### config.mk
export PLATFORM = ihp-sg13g2
export DESIGN_NAME = pixel_array_arbiter
export DESIGN_NICKNAME = d
export VERILOG_FILES = /design/src/rtl/pixel_arb_pkg.sv /design/src/rtl/rr_arb_core.sv /design/src/rtl/pixel_array_arbiter.sv
export SDC_FILE = /design/constraint.sdc
export NUM_CORES = 1
export LEC_CHECK = 0
export BUFFER_PORTS_ARGS = -buffer_cell sg13g2_buf_2
export CAP_MARGIN = 20
export CORE_ASPECT_RATIO = 0.6
export CORE_MARGIN = 25
export CORE_UTILIZATION = 55
export DETAILED_ROUTE_END_ITERATION = 16
export GPL_ROUTABILITY_DRIVEN = 0
export PLACE_DENSITY = 0.87
export SYNTH_ARGS = -nofsm -noshare
export SYNTH_HDL_FRONTEND = slang
export SYNTH_HIERARCHICAL = 1
export SYNTH_SLANG_ARGS = --single-unit
### constraint.sdc
create_clock -name clk_i -period 8.1 [get_ports clk_i]
set_input_delay 0.405 -clock clk_i [delete_from_list [all_inputs] [get_ports clk_i]]
set_output_delay 0.405 -clock clk_i [all_outputs]
set_load 0.02 [all_outputs]
### src/rtl/pixel_arb_pkg.sv
// Shared types and defaults for the pixel-group arbiter and its round-robin core.
package pixel_arb_pkg;

    typedef enum logic [1:0] {
        IDLE    = 2'd0,
        ROW_ARB = 2'd1,
        COL_ARB = 2'd2,
        HOLD    = 2'd3
    } state_t;

    localparam int POL_W_DEF = 2;

    function automatic int idx_w(input int n);
        return (n > 1) ? $clog2(n) : 1;
    endfunction

endpackage

### src/rtl/rr_arb_core.sv
// Combinational wrap-around priority search: first requester at or after ptr.
module rr_arb_core
    import pixel_arb_pkg::*;
#(
    parameter int N  = 8,
    parameter int IW = idx_w(N)
) (
    input  logic [N-1:0]  req,
    input  logic [IW-1:0] ptr,
    input  logic          valid,
    output logic [N-1:0]  gnt,
    output logic [IW-1:0] idx,
    output logic          any
);

    // Two passes: requesters at or above ptr first, then the wrapped-around lower half.
    always_comb begin
        gnt = '0;
        idx = '0;
        any = 1'b0;
        for (int j = 0; j < N; j++) begin
            if (valid && !any && req[j] && (IW'(j) >= ptr)) begin
                any    = 1'b1;
                idx    = IW'(j);
                gnt[j] = 1'b1;
            end
        end
        for (int j = 0; j < N; j++) begin
            if (valid && !any && req[j]) begin
                any    = 1'b1;
                idx    = IW'(j);
                gnt[j] = 1'b1;
            end
        end
    end

endmodule

### src/rtl/pixel_array_arbiter.sv
// Two-level (row, then column) round-robin arbiter serialising the pixel events
// of one ROWS x COLS group onto a valid/ready address-event stream.
//
//  state   | meaning
//  --------+-----------------------------------------------------------
//  IDLE    | nothing in flight; wait for enable_i and any request
//  ROW_ARB | pick next requesting row after row_ptr, reset col_ptr
//  COL_ARB | pick next requesting column of the latched row, latch event
//  HOLD    | event presented; wait for evt_ready_i, then pick next step
module pixel_array_arbiter
    import pixel_arb_pkg::*;
#(
    parameter int ROWS  = 8,
    parameter int COLS  = 8,
    parameter int POL_W = POL_W_DEF,
    parameter int XW    = $clog2(ROWS),
    parameter int YW    = $clog2(COLS)
) (
    input  logic                                 clk_i,
    input  logic                                 reset_i,
    input  logic                                 enable_i,
    input  logic [ROWS-1:0][COLS-1:0][POL_W-1:0] req_i,
    output logic [ROWS-1:0][COLS-1:0]            gnt_o,
    output logic                                 evt_valid_o,
    input  logic                                 evt_ready_i,
    output logic [XW-1:0]                        evt_x_o,
    output logic [YW-1:0]                        evt_y_o,
    output logic [POL_W-1:0]                     evt_pol_o,
    output logic                                 req_o,
    output logic                                 active_o,
    output logic                                 grp_release_o
);

    state_t                     state;
    logic [XW-1:0]              row_ptr;
    logic [YW-1:0]              col_ptr;
    logic [ROWS-1:0]            row_sel_q;
    logic [COLS-1:0]            col_sel_q;
    logic                       mask_q;
    logic                       hs;

    logic [ROWS-1:0][COLS-1:0]  req_nz;
    logic [ROWS-1:0][COLS-1:0]  req_m;
    logic [ROWS-1:0]            row_any;
    logic [COLS-1:0]            col_req;
    logic [COLS-1:0][POL_W-1:0] row_pol;
    logic [POL_W-1:0]           col_pol;
    logic                       cur_row_any;
    logic                       arr_any;

    logic [ROWS-1:0]            row_gnt;
    logic [XW-1:0]              row_idx;
    logic                       row_found;
    logic [COLS-1:0]            col_gnt;
    logic [YW-1:0]              col_idx;
    logic                       col_found;

    function automatic logic [XW-1:0] row_inc(input logic [XW-1:0] v);
        return (v == XW'(ROWS - 1)) ? '0 : v + 1'b1;
    endfunction

    function automatic logic [YW-1:0] col_inc(input logic [YW-1:0] v);
        return (v == YW'(COLS - 1)) ? '0 : v + 1'b1;
    endfunction

    // The served pixel is hidden on the handshake cycle and the one after it,
    // giving it a cycle to drop its request after seeing gnt_o.
    always_comb begin
        hs    = (state == HOLD) && evt_valid_o && evt_ready_i;
        req_o = 1'b0;
        for (int r = 0; r < ROWS; r++) begin
            for (int c = 0; c < COLS; c++) begin
                req_nz[r][c] = |req_i[r][c];
                req_o        = req_o | req_nz[r][c];
                gnt_o[r][c]  = hs && row_sel_q[r] && col_sel_q[c];
                req_m[r][c]  = req_nz[r][c] &&
                               !((hs || mask_q) && row_sel_q[r] && col_sel_q[c]);
            end
        end
    end

    always_comb begin
        col_req     = '0;
        row_pol     = '0;
        cur_row_any = 1'b0;
        for (int r = 0; r < ROWS; r++) begin
            row_any[r] = |req_m[r];
            if (row_sel_q[r]) begin
                col_req     = req_m[r];
                row_pol     = req_i[r];
                cur_row_any = |req_m[r];
            end
        end
        arr_any = |row_any;
    end

    always_comb begin
        col_pol = '0;
        for (int c = 0; c < COLS; c++) begin
            if (col_gnt[c]) begin
                col_pol = row_pol[c];
            end
        end
    end

    rr_arb_core #(.N(ROWS), .IW(XW)) u_row_arb (
        .req   (row_any),
        .ptr   (row_ptr),
        .valid (state == ROW_ARB),
        .gnt   (row_gnt),
        .idx   (row_idx),
        .any   (row_found)
    );

    rr_arb_core #(.N(COLS), .IW(YW)) u_col_arb (
        .req   (col_req),
        .ptr   (col_ptr),
        .valid (state == COL_ARB),
        .gnt   (col_gnt),
        .idx   (col_idx),
        .any   (col_found)
    );

    always_ff @(posedge clk_i or posedge reset_i) begin
        if (reset_i) begin
            state         <= IDLE;
            row_ptr       <= '0;
            col_ptr       <= '0;
            row_sel_q     <= '0;
            col_sel_q     <= '0;
            mask_q        <= 1'b0;
            evt_valid_o   <= 1'b0;
            evt_x_o       <= '0;
            evt_y_o       <= '0;
            evt_pol_o     <= '0;
            active_o      <= 1'b0;
            grp_release_o <= 1'b0;
        end else begin
            grp_release_o <= 1'b0;
            mask_q        <= hs;
            case (state)
                IDLE: begin
                    if (enable_i && req_o) begin
                        state    <= ROW_ARB;
                        active_o <= 1'b1;
                    end
                end
                ROW_ARB: begin
                    if (!enable_i) begin
                        state    <= IDLE;
                        active_o <= 1'b0;
                        row_ptr  <= '0;
                        col_ptr  <= '0;
                    end else if (row_found) begin
                        state     <= COL_ARB;
                        evt_x_o   <= row_idx;
                        row_sel_q <= row_gnt;
                        row_ptr   <= row_inc(row_idx);
                        col_ptr   <= '0;
                    end else begin
                        state    <= IDLE;
                        active_o <= 1'b0;
                    end
                end
                COL_ARB: begin
                    if (!enable_i) begin
                        state    <= IDLE;
                        active_o <= 1'b0;
                        row_ptr  <= '0;
                        col_ptr  <= '0;
                    end else if (col_found) begin
                        state       <= HOLD;
                        evt_y_o     <= col_idx;
                        col_sel_q   <= col_gnt;
                        evt_pol_o   <= col_pol;
                        col_ptr     <= col_inc(col_idx);
                        evt_valid_o <= 1'b1;
                    end else begin
                        state <= ROW_ARB;
                    end
                end
                HOLD: begin
                    if (hs) begin
                        evt_valid_o <= 1'b0;
                        if (!enable_i) begin
                            state    <= IDLE;
                            active_o <= 1'b0;
                            row_ptr  <= '0;
                            col_ptr  <= '0;
                        end else if (cur_row_any) begin
                            state <= COL_ARB;
                        end else if (arr_any) begin
                            state <= ROW_ARB;
                        end else begin
                            state         <= IDLE;
                            active_o      <= 1'b0;
                            grp_release_o <= 1'b1;
                        end
                    end
                end
                default: begin
                    state    <= IDLE;
                    active_o <= 1'b0;
                end
            endcase
        end
    end

endmodule

After elaboration in Yosys (flattened, before gate mapping). Cells that the tools add are included.

Register bits: 36. Bits of input ports: 132. Output and inout bits: 76. Word-level logic and storage cells: 738.

$add $sub $neg: 2. $lt $le $gt $ge: 14. Equality and inequality tests: 16. Multiplexer cells: 166. Bitwise logic cells: 63. Reductions and logical operators: 465.

Operators by type and width (number): $logic_and A1 B1 Y1 (287); $mux W16 (8); $reduce_or A2 Y1 (64); $mux W3 (36); $logic_not A1 Y1 (94); $mux W1 (89); $mux W8 (8); $reduce_or A64 Y1 (1); $reduce_or A8 Y1 (8); $or A1 B1 Y1 (63); $mux W2 (20); $ge A3 B3 Y1 const A (6); $pmux W3 S3 (2); $ne A3 B3 Y1 const B (5); $ge A1 B3 Y1 const A (4); $ge A2 B3 Y1 const A (4); $ne A2 B2 Y1 const B (6); $reduce_and A3 Y1 (3); $pmux W2 S4 (1); $add A3 B1 Y3 const B (2); $eq A3 B3 Y1 const B (2); $reduce_and A6 Y1 (1); $reduce_and A5 Y1 (1); $eq A2 B2 Y1 const B (2); 9 further kinds (9).

Depth between registers and ports, before layout. Gate-level depths: netlist (run 1).

Depth after elaboration: 90. Gate-level depth with buffers: 24. Depth with buffers taken out: 20.

Hierarchy. The synthesis (run 1) kept the hierarchy.

By module, submodules not included: pixel_array_arbiter (instances 1, cells each 821, area each 9107.2 µm², sequential area each 1763.6 µm²); rr_arb_core at u_col_arb (instances 1, cells each 81, area each 763.8 µm², sequential area each 0.0 µm²); rr_arb_core at u_row_arb (instances 1, cells each 78, area each 691.2 µm², sequential area each 0.0 µm²).

Worst setup path before layout (run 1). Ideal clock, no wire load.

Path kind: reg-to-reg. From: reg row_sel_q[0]. To: reg evt_pol_o[1]. Setup time: 0.116 ns. Arrival time: 2.620 ns. Required time: 7.984 ns. Path slack: 5.364 ns. Cell stages (with the launch flop): 22. Path buffers: 2. Period minus slack after synthesis: 2.736 ns. Cells stage by stage: dfrbpq_1 buf_1 nor2b_1 buf_1 a221oi_1 nor3_1 a21oi_1 mux2_1 a21o_1 a221oi_1 nand3b_1 o21ai_1 a21oi_1 nand4_1 nand2_1 inv_1 nand3_1 a221oi_1 nor4_1 or3_1 a221oi_1 or3_1.

Elaborated cells between the ends (all ways): 134. Classes of those cells: 55 x mux; 79 x reduce/logical.

RTL lines: start: declaration (RTL line pixel_array_arbiter.sv:37) `logic [ROWS-1:0] row_sel_q;`; start signal: assignment (RTL line pixel_array_arbiter.sv:157) `row_sel_q <= row_gnt;`; $logic_and A1 B1 Y1 (2 in a row) (RTL line pixel_array_arbiter.sv:77) `!((hs || mask_q) && row_sel_q[r] && col_sel_q[c]);`; $logic_not A1 Y1 (RTL line pixel_array_arbiter.sv:77); $logic_and A1 B1 Y1 (RTL line pixel_array_arbiter.sv:76) `req_m[r][c] = req_nz[r][c] &&`; $mux W8 (*) (8 in a row) (RTL line pixel_array_arbiter.sv:88) `if (row_sel_q[r]) begin`; named net col_req[2] (RTL line pixel_array_arbiter.sv:45) `logic [COLS-1:0] col_req;`; $logic_and A1 B1 Y1 (*) (2 in a row) (RTL line rr_arb_core.sv:22) `if (valid && !any && req[j] && (IW'(j) >= ptr)) begin`; $mux W1 (*) (RTL line rr_arb_core.sv:22); $logic_not A1 Y1 (RTL line rr_arb_core.sv:22); [... 23 more ...]; $logic_not A1 Y1 (RTL line rr_arb_core.sv:29) `if (valid && !any && req[j]) begin`; $logic_and A1 B1 Y1 (2 in a row) (RTL line rr_arb_core.sv:29); $mux W1 (*) (RTL line rr_arb_core.sv:29); $logic_not A1 Y1 (*) (RTL line rr_arb_core.sv:29); $logic_and A1 B1 Y1 (*) (2 in a row) (RTL line rr_arb_core.sv:29); $mux W1 (*) (RTL line rr_arb_core.sv:29); named net col_gnt[1] (RTL line pixel_array_arbiter.sv:54) `logic [COLS-1:0] col_gnt;`; $mux W2 (*) (7 in a row) (RTL line pixel_array_arbiter.sv:100) `if (col_gnt[c]) begin`; end signal: assignment (RTL line pixel_array_arbiter.sv:175) `evt_pol_o <= col_pol;`; end: declaration (RTL line pixel_array_arbiter.sv:28) `output logic [POL_W-1:0] evt_pol_o,`.

Mark *: on every way through the listed nets, which the timed path passes. The rest lies on a longest branch. A chain may end at the register's enable or synchronous reset.

Worst setup path in the final report (run 1).
From: reg row_sel_q[1]. To: reg evt_pol_o[1].

Elaborated cells between the ends (all ways): 132. Classes of those cells: 53 x mux; 79 x reduce/logical.

RTL lines (RTL line): $logic_and A1 B1 Y1 (2 in a row) (pixel_array_arbiter.sv:77); $logic_not A1 Y1 (pixel_array_arbiter.sv:77); $logic_and A1 B1 Y1 (pixel_array_arbiter.sv:76); $mux W8 (*) (7 in a row) (pixel_array_arbiter.sv:88); named net col_req[2] (pixel_array_arbiter.sv:45); $logic_and A1 B1 Y1 (*) (2 in a row) (rr_arb_core.sv:22); $mux W1 (*) (rr_arb_core.sv:22); $logic_not A1 Y1 (rr_arb_core.sv:22); [... 23 more ...]; $logic_not A1 Y1 (rr_arb_core.sv:29); $logic_and A1 B1 Y1 (2 in a row) (rr_arb_core.sv:29); $mux W1 (*) (rr_arb_core.sv:29); $logic_not A1 Y1 (*) (rr_arb_core.sv:29); $logic_and A1 B1 Y1 (*) (2 in a row) (rr_arb_core.sv:29); $mux W1 (*) (rr_arb_core.sv:29); named net col_gnt[1] (pixel_array_arbiter.sv:54); $mux W2 (*) (7 in a row) (pixel_array_arbiter.sv:100).

Marked as above.

==> results of run 1 <==
## stage by stage
stage,setup slack (ns),cell area (sq um)
finish,4.54,12700
CTS,4.72,12700
floorplan,5.36,10600
detailed placement,4.61,12500
global placement,4.79,12500
global route,4.33,12700
## cell usage in the layout (no fill, tap or decap), types with 36 or more instances in the layout
cell      Yosys  layout
buf_1        56      94
o21ai_1     121     121
dfrbpq_1     36      36
a21oi_1      93      93
and2_1       40      40
a221oi_1     54      54
or2_1        47      47
nor2_1       92      92
nor3_1       83      83
buf_2        20     207
nand2_1      64      64
inv_1        66      70
## final timing paths
path / startpoint / cells after the start / endpoint / slack (ns)
worst min-delay path: evt_y_o[0] / 1 / evt_y_o[0] / 0.32
min in group asynchronous: reset_i / 2 / active_o / 0.52
worst max register to register: row_sel_q[1] / 20 / evt_pol_o[1] / 4.54
worst max-delay path: row_sel_q[1] / 20 / evt_pol_o[1] / 4.54
max in group asynchronous: reset_i / 4 / evt_pol_o[0] / 7.08
worst min register to register: evt_y_o[0] / 1 / evt_y_o[0] / 0.32
## cells by family (layout without fill, tap and decap cells)
| kind of cell | count (synthesis) | in the layout | share of synthesized area (%) |
|---|---|---|---|
| muxes | 11 | 11 | 1.89 |
| and+or+nand+nor | 460 | 460 | 39.2 |
| AOI/OAI and AO/OA | 320 | 320 | 31.6 |
| buffers and inverters | 149 | 383 | 10.1 |
| xor gates and xnor gates | 4 | 4 | 0.550 |
| DFF | 36 | 36 | 16.7 |
## routing by layer
metal / vias up / global-route usage [%] / share of wire, %
Metal1: 4023 / - / -
Metal2: 4016 / 29.7 / 37
Metal3: 706 / 27.7 / 53
Metal4: 73 / 0.363 / 8.6
Metal5: - / 0.340 / 1.6
## state kept, by name (all words and copies together), names as in the netlist, 2 cells and up
| signal | count |
|---|---|
| row_sel_q | 8 |
| evt_pol_o | 2 |
| evt_x_o | 3 |
| row_ptr | 3 |
| state | 2 |
| col_sel_q | 8 |
| evt_y_o | 3 |
| col_ptr | 3 |
## power breakdown
part / switching (uW) / total, uW / internal [uW]
sequential: 0.0000000188 / 228 / 228
combinational: 37.2 / 64.9 / 27.5
clock: 52.5 / 136 / 83.0
total: 89.8 / 428 / 338
## Yosys cell counts, drive strengths merged (15+ instances only)
cell type	instances
nand3	21
buf	80
and2	40
a22oi	31
nand2	66
nor2	93
a21oi	96
nand4	28
or2	47
nand2b	15
a221oi	54
inv	69
dfrbpq	36
nor4	20
o21ai	121
a21o	18
nor3	83
## worst max-delay path: stages, from the launching register on
cell,delay (ns)
dfrbpq_1,0.24
buf_1,0.19
nor2b_1,0.28
a221oi_1,0.19
nor3_1,0.15
a21oi_1,0.10
mux2_1,0.15
a21o_1,0.12
a221oi_1,0.38
nand3b_1,0.21
o21ai_1,0.17
a21oi_1,0.16
nand4_1,0.12
nand2_1,0.16
inv_1,0.09
nand3_1,0.11
a221oi_1,0.12
nor4_1,0.07
or3_1,0.16
a221oi_1,0.15
or3_1,0.13
## final cells by class
cell class	count	share of cell area, %
clock buffers	9	1.67
clock inverters	4	0.172
inverters	69	3.09
multi-input cells	795	61.0
flip-flops and latches	36	13.9
repair buffers	301	20.2
==> results.yml, run 1 <==
global_routing:
  grt_pass1_vias: 8436
  grt_overflow: 0
  grt_max_degree: 9
  antenna_found_initial: 0
  grt_pass1_wl_um: 59500
  global_route.usage.total_pct: 14.5
timing:
  tns_ns: 0
  final.min_clock_period_ns: 3.56
  final-setup-viol-count: 0
  hold_slack_ns: 0.321
  tightest_slew_ns: 0.556
  slew_viol_final: 0
  clock_skew_ns: 0.00446
  finalHoldViolations: 0
  fanout_violations: 0
  rsz0062_at_grt: "false"
  slew_headroom_pct: 77.8
  max_freq_mhz: 281
  post-route-period-util_pct: 44.0
clocking:
  cts_setup_buffers: 0
  cts.sinks: 36
  htreeDepth: 3
  cts-resized-gates: 0
  cts.reportedPaths.clkPinSlew_ns: 0.03
  cts_tree: "built"
  clock_latency_ns: 0.17
  clock-root-buffer: "buf_8"
  numCtsBuffers: 9
  hold_buffers: 0
  cts_buffer_depth: 2
synthesis:
  yosysTopAreaCellShare_pct: 16.7
  ys_seq_area_share_pct: 16.7
  syn_area_per_cell_sq_um: 10.8
  yosys_register_bits: 36
  synthCells: 980
  synth_ff_type: "dfrbpq_1"
  synth.area.top_cells: "dfrbpq_1 (17%), o21ai_1 (10%), a21oi_1 (8.0%), a221oi_1 (7.4%), nor3_1 (7.1%)"
  synth_area_sq_um: 10600
  synth.distinct_cells: 36
  synth_top_area_cell: "dfrbpq_1"
  syn_nets: 1112
  yosysWarnings: 5
drt:
  vias_per_cell: 7.26
  wl_per_cell_um: 32.9
  route.layer.metal2.wl_um: 14700
  dr_wl_metal3_um: 21200
  antenna_left: 0
  routed-wl-metal4_um: 3420
  firstDrtPassIters: 6
  drt-initial-drc-count: 1291
  route.vias.total: 8818
  drc: 0
  finalWirelength_um: 39900
pwr:
  finalPower_uw: 428
  p_leak_uw: 0.438
  power_density_nw_per_um2: 33.8
  ir_drop_mv: 0.981
floorplanning:
  rows: 28
  die_area_sq_um: 36000
  die_h_um: 157
  core_area_sq_um: 18800
  initial_core_util_pct: 56.0
  die_w_um: 229
  tap-cell-count: 0
  ios: 208
placed_design:
  io_buffer_count: 207
  post-place-cells: 1201
  hpwl_um: 34000
hold_path:
  hold_path_class: "reg -> reg"
worst_setup_path:
  cp_max_fo: 8
  startpoint_type: "register"
  cp.required_ns: 8.16
  end_kind: "register"
  crit_type: "reg -> reg"
  arrival_ns: 3.62
finish:
  fin_util_pct: 67.3
  fillCellCount: 1069
  multi_input_area_sq_um: 7730
  antenna_cells: 0
  seq_area_sq_um: 1760
  layout-drive-gt1-share_pct: 18.8
  synthToLayoutAreaGrowth_pct: 20.1
  nNetsFinal: 1344
  fin_cells: 1214
flow_run:
  max_cap_violations: 0
run_status:
  status: "finished clean"
Power figures use the tool's default switching activity.
==> run 2: changes to the inputs <==
--- a/config.mk
+++ b/config.mk
@@ -5,6 +5,7 @@
 export SDC_FILE = /design/constraint.sdc
 export NUM_CORES = 1
 export LEC_CHECK = 0
+export ABC_AREA = 1
 export BUFFER_PORTS_ARGS = -buffer_cell sg13g2_buf_2
 export CAP_MARGIN = 20
 export CORE_ASPECT_RATIO = 0.6
==> constraint.sdc (replaced) <==
create_clock -name clk_i -period 3.45 [get_ports clk_i]
set_input_delay 0.1725 -clock clk_i [delete_from_list [all_inputs] [get_ports clk_i]]
set_output_delay 0.1725 -clock clk_i [all_outputs]
set_load 0.02 [all_outputs]
==> run 2 against run 1 <==
Net effect:
- first-iteration DRC count shrank 16%
- routed wire length decreased by 5.4%
- sequential cell count did not move
- cell area is 1.3% higher
- critical path type unchanged
- largest power group unchanged
==> results.yml, run 2 <==
worst_setup_path:
  end_kind: "register"
  cp_max_fo: 6
  startpoint_type: "register"
  crit_type: "reg -> reg"
  path_delay_family: "simple AND/OR/NAND/NOR gates"
  r2r_cells: 35
  cp.required_ns: 3.50
  max_stage_delay_ns: 0.25
  arrival_ns: 3.36
  crit_buf_inv: 3
  cp_common_cell: "nand2_1"
  worst-path-stages: 35
  slowest_stage: "nor2_1"
timing:
  final-setup-viol-count: 0
  tns_ns: 0
  slew_viol_final: 0
  clock_skew_ns: 0.00312
  max_freq_mhz: 302
  fanout_violations: 0
  tightest_slew_ns: 0.426
  hold_slack_ns: 0.182
  post-route-period-util_pct: 95.9
  slew_headroom_pct: 83.0
  final.min_clock_period_ns: 3.31
  finalHoldViolations: 0
floorplanning:
  rows: 27
  die_h_um: 156
  die_area_sq_um: 35500
  core_area_sq_um: 18000
  ios: 208
  initial_core_util_pct: 57.5
  die_w_um: 227
  tap-cell-count: 0
flow_run:
  max_cap_violations: 0
synthesis:
  synth.most_common_cell: "nand2_1"
  yosysWarnings: 5
  synth.area.top_cells: "nand2_1 (17%), dfrbpq_1 (17%), a21oi_1 (11%), o21ai_1 (11%), nor2_1 (9.7%)"
  yosys_register_bits: 36
  synth.distinct_cells: 32
  synth_area_sq_um: 10300
  synth_ff_type: "dfrbpq_1"
  syn_nets: 1216
  synthCells: 1084
  synth_common_cells: "nand2_1 (248), inv_1 (142), nor2_1 (138), a21oi_1 (129), o21ai_1 (124)"
  synth_top_area_cell: "nand2_1"
  yosysTopAreaCellShare_pct: 17.4
  ys_seq_area_share_pct: 17.1
  syn_area_per_cell_sq_um: 9.54
finish:
  layout_commonest_cell: "nand2_1"
  final_cell_mix: "nand2_1 (243), buf_2 (213), inv_1 (146)"
  reg_top3: "col_sel_q: 8 flops, row_sel_q: 8 flops"
  nNetsFinal: 1484
  synthToLayoutAreaGrowth_pct: 24.3
  antenna_cells: 0
  fillCellCount: 994
  layout-drive-gt1-share_pct: 20.1
  fin_cells: 1354
  fin_util_pct: 71.5
global_routing:
  grt_pass1_wl_um: 54800
  grt_overflow: 0
  global_route.usage.total_pct: 13.5
  grt_pass1_vias: 8043
  antenna_found_initial: 0
  grt_max_degree: 9
drt:
  routed.top_layer: "Metal5"
  route.vias.total: 8664
  wl_per_cell_um: 27.9
  vias_per_cell: 6.40
  antenna_left: 0
  drt-initial-drc-count: 1081
  drc: 0
  dr_wl_metal3_um: 19400
  route.layer.metal2.wl_um: 14800
  firstDrtPassIters: 4
  routed-wl-metal4_um: 2990
  finalWirelength_um: 37800
pwr:
  ir_drop_mv: 3.11
  power_density_nw_per_um2: 78.2
  p_leak_uw: 0.382
  finalPower_uw: 1000
hold_path:
  hold_path_class: "in -> reg"
  holdPathStages: 3
clocking:
  clock-root-buffer: "buf_8"
  cts_buffer_depth: 2
  hold_buffers: 0
  clock_latency_ns: 0.18
  cts_tree: "built"
  cts.sinks: 36
  numCtsBuffers: 9
  cts.reportedPaths.clkPinSlew_ns: 0.03
  htreeDepth: 3
placed_design:
  io_buffer_count: 207
  post-place-cells: 1307
  hpwl_um: 32000
run_status:
  status: "finished clean"
run 2: cell types whose count changed in the layout (fill, tap and decap cells not counted), moves of 8 or more:
cell,delta
nor3_1,-76
nor3_2,+8
nand3b_1,-9
nand2_1,+179
a21oi_1,+36
nand2_2,+16
nand3_1,+14
a221oi_1,-50
or2_1,-20
and2_1,-35
nor2_2,+8
inv_1,+76
nor2_1,+46
nand4_1,-17
run 2: final timing paths:
check | start | to | slack, ns
min reg2reg | evt_x_o[0] | evt_x_o[0] | 0.30
min | evt_ready_i | mask_q | 0.18
min in group asynchronous | reset_i | col_ptr[1] | 0.36
max in group asynchronous | reset_i | row_sel_q[2] | 2.52
max | state[1] | evt_pol_o[0] | 0.14
max reg2reg | state[1] | evt_pol_o[0] | 0.14
run 2: repair_timing:
action	in CTS	in global routing
endpoints found under the setup margin	0	29
setup buffers	0	34
resized for setup	0	12
run 2: metrics by stage:
stage	area, sq um	worst slack (ns)
2_1_floorplan	10300	0.497
3_3_place_gp	12300	0.334
3_5_place_dp	12300	0.211
4_1_cts	12500	0.225
5_1_grt	12800	-0.100
6_report	12800	0.142
run 2: layout make-up:
cell class	instances	area (sq um)	share of cell area [%]
clock buffer	9	212	1.65
inverter	147	813	6.33
multi-input combinational	850	7380	57.4
clock inverter	4	21.8	0.169
sequential	36	1770	13.8
timing repair buffer	308	2650	20.6
run 2: per-layer routing:
metal   track usage, %  vias to the layer above
Metal4           0.265                       51
Metal5           0.372                        -
Metal1               -                     4097
Metal2            28.2                     3896
Metal3            25.5                      620
run 2: where the power goes:
part / switching, uW / internal [uW]
sequential: 0 / 531
combinational: 87.9 / 64.9
clock: 126 / 195
run 2: kinds of logic (layout without fill, tap and decap cells):
| kind of cell | after synthesis | count (layout) | synth area share, % |
|---|---|---|---|
| buf+inv | 198 | 468 | 11.8 |
| mux | 4 | 4 | 0.702 |
| compound gates | 299 | 299 | 27.4 |
| xor+xnor | 1 | 1 | 0.140 |
| simple gates | 546 | 546 | 42.9 |
| flops | 36 | 36 | 17.1 |
run 2: worst min-delay path, delay by kind of cell:
family	cells	cell delay (ns)
buffers and inverters	1	0.06
AND/OR/NAND/NOR	2	0.09
